`src/rtl/pc_sequencer_if.sv`:
```
// Fetch-head bus between the PC sequencer, the hazard/branch logic, the PC
// incrementer and instruction memory.
interface pc_sequencer_if;
  logic        imem_ready;
  logic        hazard_stall;
  logic        branch_taken;
  logic [15:0] branch_target;
  logic        replay_req;
  logic        replay_two;
  logic [15:0] pc_inc_next;
  logic [15:0] pc;
  logic        inc_stall;
  logic        inc_decrement;
  logic        fetch_valid;
  logic        flush;
  logic        timeout_err;

  modport slave (
    input  imem_ready, hazard_stall, branch_taken, branch_target,
           replay_req, replay_two, pc_inc_next,
    output pc, inc_stall, inc_decrement, fetch_valid, flush, timeout_err
  );

  modport master (
    output imem_ready, hazard_stall, branch_taken, branch_target,
           replay_req, replay_two, pc_inc_next,
    input  pc, inc_stall, inc_decrement, fetch_valid, flush, timeout_err
  );
endinterface

```
`src/rtl/pc_sequencer.sv`:
```
// Program-counter owner for the fetch stage: arbitrates branch, replay, stall
// and increment, parks redirects that arrive during imem wait, and runs a wait watchdog.
module pc_sequencer #(
  parameter logic [15:0] RESET_VEC = 16'h0000,
  parameter int unsigned TIMEOUT   = 64
) (
  input  logic           clk,
  input  logic           rst_n,
  pc_sequencer_if.slave  bus
);

  typedef enum logic [1:0] {BOOT, RUN, WAIT} state_t;

  localparam logic [7:0] TIMEOUT_CNT = 8'(TIMEOUT);

  state_t      state, state_next;
  logic [15:0] pc_q, pc_next;
  logic        pend_valid, pend_valid_next;
  logic [15:0] pend_addr, pend_addr_next;
  logic [7:0]  wait_cnt, wait_cnt_next;
  logic        flush_q, flush_next;
  logic        err_q, err_next;
  logic        inc_stall, inc_decrement;
  logic [15:0] branch_addr, rewind_addr;

  assign branch_addr = {bus.branch_target[15:1], 1'b0};
  // Private subtractor: the shared incrementer is held stalled while waiting.
  assign rewind_addr = pc_q - (bus.replay_two ? 16'd4 : 16'd2);

  // NOTE: every signal gets a default before the case so no path can infer a latch.
  always_comb begin
    state_next      = state;
    pc_next         = pc_q;
    pend_valid_next = pend_valid;
    pend_addr_next  = pend_addr;
    wait_cnt_next   = wait_cnt;
    flush_next      = 1'b0;
    err_next        = err_q;
    inc_stall       = 1'b0;
    inc_decrement   = 1'b0;

    case (state)
      BOOT: state_next = RUN;

      RUN: begin
        if (bus.imem_ready) begin
          if (bus.branch_taken) begin
            pc_next    = branch_addr;
            flush_next = 1'b1;
          end else if (bus.replay_req) begin
            inc_decrement = 1'b1;
            inc_stall     = bus.replay_two;
            pc_next       = bus.pc_inc_next;
            flush_next    = 1'b1;
          end else if (bus.hazard_stall) begin
            inc_stall = 1'b1;
          end else begin
            pc_next = bus.pc_inc_next;
          end
        end else begin
          inc_stall     = bus.hazard_stall;
          state_next    = WAIT;
          wait_cnt_next = 8'd1;
          if (bus.branch_taken) begin
            pend_valid_next = 1'b1;
            pend_addr_next  = branch_addr;
          end else if (bus.replay_req) begin
            pend_valid_next = 1'b1;
            pend_addr_next  = rewind_addr;
          end
        end
      end

      WAIT: begin
        inc_stall = 1'b1;
        if (bus.branch_taken) begin
          pend_valid_next = 1'b1;
          pend_addr_next  = branch_addr;
        end else if (bus.replay_req) begin
          pend_valid_next = 1'b1;
          pend_addr_next  = rewind_addr;
        end
        if (bus.imem_ready) begin
          state_next    = RUN;
          wait_cnt_next = 8'd0;
          // A request landing on the release cycle is applied immediately.
          if (pend_valid_next) begin
            pc_next         = pend_addr_next;
            flush_next      = 1'b1;
            pend_valid_next = 1'b0;
          end
        end else begin
          wait_cnt_next = (wait_cnt == 8'hFF) ? wait_cnt : wait_cnt + 8'd1;
        end
      end

      default: state_next = BOOT;
    endcase

    if (state_next == WAIT && wait_cnt_next == TIMEOUT_CNT) err_next = 1'b1;
  end

  // NOTE: state registers use non-blocking assignments so every flop samples pre-edge values.
  always_ff @(posedge clk or negedge rst_n) begin
    if (!rst_n) begin
      state      <= BOOT;
      pc_q       <= RESET_VEC;
      pend_valid <= 1'b0;
      pend_addr  <= 16'h0000;
      wait_cnt   <= 8'd0;
      flush_q    <= 1'b0;
      err_q      <= 1'b0;
    end else begin
      state      <= state_next;
      pc_q       <= pc_next;
      pend_valid <= pend_valid_next;
      pend_addr  <= pend_addr_next;
      wait_cnt   <= wait_cnt_next;
      flush_q    <= flush_next;
      err_q      <= err_next;
    end
  end

  assign bus.pc            = pc_q;
  assign bus.inc_stall     = inc_stall;
  assign bus.inc_decrement = inc_decrement;
  assign bus.fetch_valid   = (state == RUN) && bus.imem_ready && !bus.hazard_stall;
  assign bus.flush         = flush_q;
  assign bus.timeout_err   = err_q;

endmodule

```
`src/flat_wrapper.sv`:
```
// flat-port wrapper written by rule: the top's interface ports become plain ports
module pc_sequencer_flat 
#(
  parameter logic [15:0] RESET_VEC = 16'h0000,
  parameter int unsigned TIMEOUT   = 64
)
  (clk, rst_n, bus_imem_ready, bus_hazard_stall, bus_branch_taken, bus_branch_target, bus_replay_req, bus_replay_two, bus_pc_inc_next, bus_pc, bus_inc_stall, bus_inc_decrement, bus_fetch_valid, bus_flush, bus_timeout_err);
  pc_sequencer_if bus_i ();
  input  logic clk;
  input  logic rst_n;
  input wire logic [$bits(bus_i.imem_ready)-1:0] bus_imem_ready;
  input wire logic [$bits(bus_i.hazard_stall)-1:0] bus_hazard_stall;
  input wire logic [$bits(bus_i.branch_taken)-1:0] bus_branch_taken;
  input wire logic [$bits(bus_i.branch_target)-1:0] bus_branch_target;
  input wire logic [$bits(bus_i.replay_req)-1:0] bus_replay_req;
  input wire logic [$bits(bus_i.replay_two)-1:0] bus_replay_two;
  input wire logic [$bits(bus_i.pc_inc_next)-1:0] bus_pc_inc_next;
  output wire logic [$bits(bus_i.pc)-1:0] bus_pc;
  output wire logic [$bits(bus_i.inc_stall)-1:0] bus_inc_stall;
  output wire logic [$bits(bus_i.inc_decrement)-1:0] bus_inc_decrement;
  output wire logic [$bits(bus_i.fetch_valid)-1:0] bus_fetch_valid;
  output wire logic [$bits(bus_i.flush)-1:0] bus_flush;
  output wire logic [$bits(bus_i.timeout_err)-1:0] bus_timeout_err;
  assign bus_i.imem_ready = bus_imem_ready;
  assign bus_i.hazard_stall = bus_hazard_stall;
  assign bus_i.branch_taken = bus_branch_taken;
  assign bus_i.branch_target = bus_branch_target;
  assign bus_i.replay_req = bus_replay_req;
  assign bus_i.replay_two = bus_replay_two;
  assign bus_i.pc_inc_next = bus_pc_inc_next;
  assign bus_pc = bus_i.pc;
  assign bus_inc_stall = bus_i.inc_stall;
  assign bus_inc_decrement = bus_i.inc_decrement;
  assign bus_fetch_valid = bus_i.fetch_valid;
  assign bus_flush = bus_i.flush;
  assign bus_timeout_err = bus_i.timeout_err;
  pc_sequencer #(.RESET_VEC(RESET_VEC), .TIMEOUT(TIMEOUT)) u_core (.clk(clk), .rst_n(rst_n), .bus(bus_i));
endmodule
```
`config.mk`:
```
export PLATFORM = asap7
export DESIGN_NAME = pc_sequencer_flat
export DESIGN_NICKNAME = d
export VERILOG_FILES = /design/src/rtl/pc_sequencer_if.sv /design/src/rtl/pc_sequencer.sv /design/src/flat_wrapper.sv
export SDC_FILE = /design/constraint.sdc
export NUM_CORES = 1
export LEC_CHECK = 0
export ABC_AREA = 1
export BUFFER_PORTS_ARGS = -buffer_cell BUFx2_ASAP7_75t_R
export CORE_MARGIN = 1.5
export CORE_UTILIZATION = 59
export CORNER = WC
export CTS_BUF_LIST = BUFx8_ASAP7_75t_R
export CTS_CLUSTER_DIAMETER = 30
export DETAILED_ROUTE_END_ITERATION = 8
export PLACE_DENSITY_LB_ADDON = 0.05
export SETUP_SLACK_MARGIN = 2.0
export SYNTH_ARGS = -nofsm -noshare
export SYNTH_HDL_FRONTEND = slang
export SYNTH_SLANG_ARGS = --single-unit
export TNS_END_PERCENT = 10
```
`constraint.sdc`:
```
# times in ps, capacitances in fF
create_clock -name clk -period 470 [get_ports clk]
set_input_delay 94 -clock clk [delete_from_list [all_inputs] [get_ports clk]]
set_output_delay 94 -clock clk [all_outputs]
set_load 1 [all_outputs]
```
## Yosys cells after proc, flatten, opt, wreduce, memory -nomap -nowiden

Cells that the tools add are included.

- Add/subtract/negate cells: 2
- Equality and inequality tests: 10
- Muxes and demuxes: 39
- Reduce and logical (&&, ||, !) cells: 8

Operator list:

| operator | count |
|---|---|
| 16-bit two-way mux | 9 |
| 16-bit one-hot mux with 2 select lines | 2 |
| 8-bit two-way mux | 3 |
| 1-bit two-way mux | 17 |
| 8-bit one-hot mux with 2 select lines | 1 |
| 16-bit subtractor | 1 |
| 8-bit by 1-bit adder with 8-bit output, second input constant | 1 |
| 8-bit by 7-bit == test with 1-bit output, second input constant | 1 |
| 8-bit == test, second input constant | 1 |
| 2-bit inequality test, second input constant | 3 |
| 1-bit one-hot mux with 2 select lines | 3 |
| 2-bit one-hot mux with 3 select lines | 1 |
| 5-bit AND reduction | 1 |
| 2-bit == test, second input constant | 2 |
| 2-bit two-way mux | 2 |
| 4-bit inequality test, second input constant | 1 |
| 1-bit logical AND | 3 |
| 3-bit two-way mux | 1 |
| 2-bit by 1-bit == test with 1-bit output, second input constant | 1 |
| 2-bit zero test | 1 |
| 2-bit by 1-bit inequality test with 1-bit output, second input constant | 1 |
| 2-bit AND reduction | 1 |
| 2-bit nonzero test | 1 |
| 1-bit zero test | 1 |

- Register bits after elaboration: 45
- Bits of input ports: 39
- Output and inout bits: 21
- Word-level logic and storage cells: 66

## Logic depth before layout (Yosys ltp)

- Word-level depth: 7
- Depth in mapped cells: 10
- Gate-level depth less buffers: 10

## Least setup slack after synthesis

Ideal clock, no wire load.

- Path kind: register to register
- Start point: register u_core.state[1]
- End point: register u_core.pend_addr[13]
- Setup time: 38.5 ps
- Arrival time: 402.9 ps
- Data required time: 431.5 ps
- Slack: 28.7 ps
- Cell stages (with the launch flop): 10
- Buffers on the path: 3
- Clock period less this slack: 441.3 ps
- Cells stage by stage: DFFASRHQNx1 -> INVx2 -> NAND2x2 -> NAND2x1 -> AND2x2 -> BUFx6f -> BUFx3 -> BUFx4f -> OAI21x1 -> OAI21x1

- Word-level cells in the longest chain between the ends: 3

Ends and longest elaborated chain:

| element | line | text |
|---|---|---|
| from (decl) | pc_sequencer.sv:16 | `state_t state, state_next;` |
| from (signal assigned) | pc_sequencer.sv:114 | `state <= state_next;` |
| 2-bit by 1-bit == test with 1-bit output / 2-bit == test (equally long branches) | pc_sequencer.sv:42 | `case (state)` |
| 2-bit inequality test (no source line) / 2-bit nonzero test (equally long branches) | n/a |  |
| 2-bit AND reduction (no source line) | n/a |  |
| to (signal assigned) | pc_sequencer.sv:117 | `pend_addr <= pend_addr_next;` |
| to (decl) | pc_sequencer.sv:19 | `logic [15:0] pend_addr, pend_addr_next;` |

Several ways; a longest one is shown, not always the timed one.
A chain may end at the register's enable or synchronous reset.

## Worst setup path after layout

- Start point: register u_core.state[0]
- End point: output bus_inc_stall

- Word-level cells in the longest chain between the ends: 2

Ends and longest elaborated chain:

| element | line | text |
|---|---|---|
| 2-bit == test / 2-bit by 1-bit == test with 1-bit output (equally long branches) | pc_sequencer.sv:42 |  |
| 1-bit one-hot mux with 2 select lines (*) | pc_sequencer.sv:42 |  |
| to (decl) | flat_wrapper.sv:19 | `output wire logic [$bits(bus_i.inc_stall)-1:0] bus_inc_stall;` |

Every way passes the cells marked *; elsewhere a longest branch is shown, timed or not.

==> results by group <==
Placed design
  • Placed cells: 544
  • Half-perimeter wire length after detailed placement: 769 um
  • Final RePlAce weighted congestion: 0.542
  • Number of buffers inserted by port buffering: 58
  • Post-Place Setup Slack: 23.0 ps

STA
  • Setup TNS: 0 ps
  • Fraction of the cycle the final worst path needs: 97.5%
  • RSZ-0062 raised after global routing: true
  • Worst-case setup margin in the final layout: 11.6 ps
  • Final worst path period need: 458 ps
  • Max-slew headroom at the worst pin: 56.1%
  • Transition time at the pin with the least slew margin: 141 ps
  • Finish-stage setup viols: 0
  • Max frequency: 2.18 GHz
  • Final count of pins violating max slew: 0
  • Clock tree skew after final layout: ~3.6 ps
  • Endpoints failing hold: 0

Critical path
  • End of the worst register-to-register path: u_core.bus.timeout_err
  • Crit Path Category: reg2out
  • Launch point of the worst path: u_core.state[0]
  • Reg2Reg Launch Point: u_core.state[0]
  • Register-to-register path setup slack: 18 ps
  • Path depth of the worst reg2reg path: 10
  • CP startpoint kind: flip-flop
  • Capture point of the critical path: bus_inc_stall
  • Critical-path maximum fanout: 5
  • Data arrival time of the critical path: 364 ps
  • Critical Path RT: 376 ps
  • Crit end category: output pin

GRT
  • Pin count of the biggest net entering global routing: 28
  • Gr ovfl total: 0
  • Vias in the first global route: 3516
  • Aggregate global-route resource usage: 8.60%
  • First-pass GRT wire length: between 1500 and 2000 um

Layout
  • Final Non-Filler Cells: 555
  • Total number of nets in the final design: 529
  • Share of cells above drive strength 1: 33.8%
  • Seq. cell area: 17.1 um^2
  • Area growth from synthesis to final layout: 20.1%
  • Fill cell instance count of the final layout: approximately 440
  • Final core utilization: between 70 and 80%
  • Antenna diode instance count: 0
  • Area taken by multi-input logic gates: 25.8 um^2

Clock tree
  • Clk slew on worst S/H paths: 25 ps
  • Root buf cell: BUFx8_ASAP7_75t_R
  • CTS tree: done
  • Number of sinks on the clock net: 45
  • Deepest level of the CTS H-tree: 2
  • Clock buffer count from CTS: 5
  • Clock network latency to the later pin of the worst-skew pair: 68 ps
  • CTS max path bufs: 2
  • Quantity of hold-fixing buffers added after cts: 0

Worst hold path
  • Hold Path Class: in2async

Die
  • Die footprint: 142 um^2
  • Starting density of the core: around three fifths
  • Number of standard-cell rows in the floorplan: 32
  • Area inside the core boundary: 77.0 um^2
  • Horizontal extent of the die: around 12 um
  • IO Count: 60
  • Die Height: between 10 and 15 um

Logic synthesis
  • Number of library cell types mapped by synthesis: 31
  • Synth area leaders: DFFASRHQNx1_ASAP7_75t_R 36%, AO21x1_ASAP7_75t_R 9.5%, OAI21x1_ASAP7_75t_R 6.4%
  • Share of synthesized area occupied by flip-flops and latches: 36.2%
  • Fraction of post-synthesis cell area in the top cell type by area: 36.2%
  • Post-synthesis cell type with the largest combined area: DFFASRHQNx1_ASAP7_75t_R
  • Cell area after synthesis: 47.1 um^2
  • Commonest cells in the synthesized netlist: 59 x INVx1_ASAP7_75t_R, 51 x AO21x1_ASAP7_75t_R, 45 x DFFASRHQNx1_ASAP7_75t_R
  • Mean cell area of the mapped netlist: ~0.13 um^2
  • Syn. warnings: 1
  • Number of cells produced by synthesis: 375
  • Prevailing post-synth register cell: DFFASRHQNx1_ASAP7_75t_R
  • Proportion of synthesized flip-flops having asynchronous set or reset: 100%
  • Number of synthesized register bits: 45
  • Most frequent cell after synthesis: INVx1_ASAP7_75t_R

Route
  • Routed wire length: 973 um
  • Number of search-and-repair iterations in the first detailed-routing pass: 2
  • Routed vias/inst: 6.53
  • Number of remaining DRC errors: 0
  • Residual antenna-violating net count after detailed routing: 0
  • Routed via count: 3626
  • Avg WL per Cell: 1.75 um
  • Initial detailed-routing violation count: 76

Power and ir drop
  • Sequential Power Share: 30.7%
  • Max IR drop VDD: 3.94 mV
  • Clock share of power: between 10% and 20%
  • Leakage dissipation: 0.548 uW
  • P per Cell Area: 9490 nW/um^2
  • Part of the total power dissipated in combinational logic: 58.7%
  • Cell Int Power: roughly 310 uW
  • Switching part of the total power: 42.2%
  • Net switching power: 227 uW

Flow run
  • Maximum Capacitance Violations: 0

Run status
  • Status: finished clean
==> cell usage in the layout, fill, tap and decap left out, types with 2 or more instances in the layout <==
cell type,synthesis,routed
AOI21x1_ASAP7_75t_R,19,19
AO22x1_ASAP7_75t_R,5,5
OA21x2_ASAP7_75t_R,25,25
OA211x2_ASAP7_75t_R,3,3
TIEHIx1_ASAP7_75t_R,1,45
BUFx3_ASAP7_75t_R,3,4
BUFx8_ASAP7_75t_R,0,5
NOR2x1_ASAP7_75t_R,23,22
AO21x1_ASAP7_75t_R,51,51
BUFx2_ASAP7_75t_R,7,71
OAI21x1_ASAP7_75t_R,26,26
INVx2_ASAP7_75t_R,3,4
XOR2x2_ASAP7_75t_R,4,4
NAND3x1_ASAP7_75t_R,4,4
AO221x1_ASAP7_75t_R,3,3
NAND2x2_ASAP7_75t_R,5,5
NOR3x1_ASAP7_75t_R,3,3
DFFASRHQNx1_ASAP7_75t_R,45,45
OR3x1_ASAP7_75t_R,7,7
INVx1_ASAP7_75t_R,59,61
OA22x2_ASAP7_75t_R,3,3
NOR2x2_ASAP7_75t_R,3,4
AND3x1_ASAP7_75t_R,5,5
NAND2x1_ASAP7_75t_R,27,27
AND2x2_ASAP7_75t_R,30,30
INVx3_ASAP7_75t_R,3,2
==> final cells by class <==
cell class	instances	area share [%]
repair buffers	78	10.4
inverters	65	5.33
tie cells	45	3.48
clock buffers	5	1.55
multi-input cells	250	45.5
clock inverters	3	0.232
well taps	64	3.30
flip-flops and latches	45	30.1
==> registers in the layout (all words and copies together) (netlist names) <==
register,flops
u_core.bus.pc,16
u_core.wait_cnt,8
u_core.bus.timeout_err,1
u_core.state,2
u_core.bus.flush,1
u_core.pend_valid,1
u_core.pend_addr,16
==> stage by stage <==
step | power (uW) | hold slack, ps | instance area [um^2]
after floorplan | 419 | 65.8 | 49.0
after global placement | 468 | 80.9 | 55.2
after detailed placement | 474 | 82.2 | 55.2
after CTS | 532 | 44.0 | 56.3
after global routing | 560 | 43.1 | 56.6
final | 537 | 41.1 | 56.6
==> how the worst min path moves through the flow <==
stage / startpoint / endpoint / slack (ps)
2_1_floorplan: rst_n / u_core.bus.flush / 66
3_3_place_gp: u_core.pend_addr[14] / u_core.pend_addr[14] / 81
5_1_grt: rst_n / u_core.pend_addr[14] / 43
6_report: rst_n / u_core.pend_addr[14] / 41
4_1_cts: rst_n / u_core.pend_addr[14] / 44
3_5_place_dp: u_core.bus.timeout_err / u_core.bus.timeout_err / 82
==> power by group through the flow <==
stage	logic, uW	registers (uW)	clock network [uW]
floorplan	255	164	0
global placement	302	166	0
detailed placement	307	167	0
CTS	309	165	58.0
global route	332	167	60.8
finish	315	165	57.2
==> critical path, cell delays in order, from the launching register on <==
cell	delay (ps)
DFFASRHQNx1_ASAP7_75t_R	122
BUFx3_ASAP7_75t_R	49
NAND2x2_ASAP7_75t_R	32
INVx3_ASAP7_75t_R	17
AO221x1_ASAP7_75t_R	47
BUFx3_ASAP7_75t_R	29
==> logic make-up after synthesis <==
kind of cell / share of synthesized area [%]
xor+xnor: 1.36
simple gates: 22.3
compound gates: 31.0
buf+inv: 9.13
flops: 36.2
other cells: 0.0929
==> per-layer routing <==
layer	routed length, um	vias up	global-route usage (%)
M1	-	1406	-
M2	328	1948	17.9
M3	497	228	18.9
M4	104	44	2.43
M5	42	0	2.30
M6	0	0	0
M7	0	-	0
==> timing repair <==
| action | in CTS | in global routing |
|---|---|---|
| cloned | 0 | 0 |
| endpoints found under the hold margin | 0 | 0 |
| resized for setup | 0 | 7 |
| pin swaps | 0 | 2 |
| setup buffers | 1 | 2 |
| setup endpoints to repair | 1 | 1 |
Note: power is estimated with default switching activity, not from simulation.
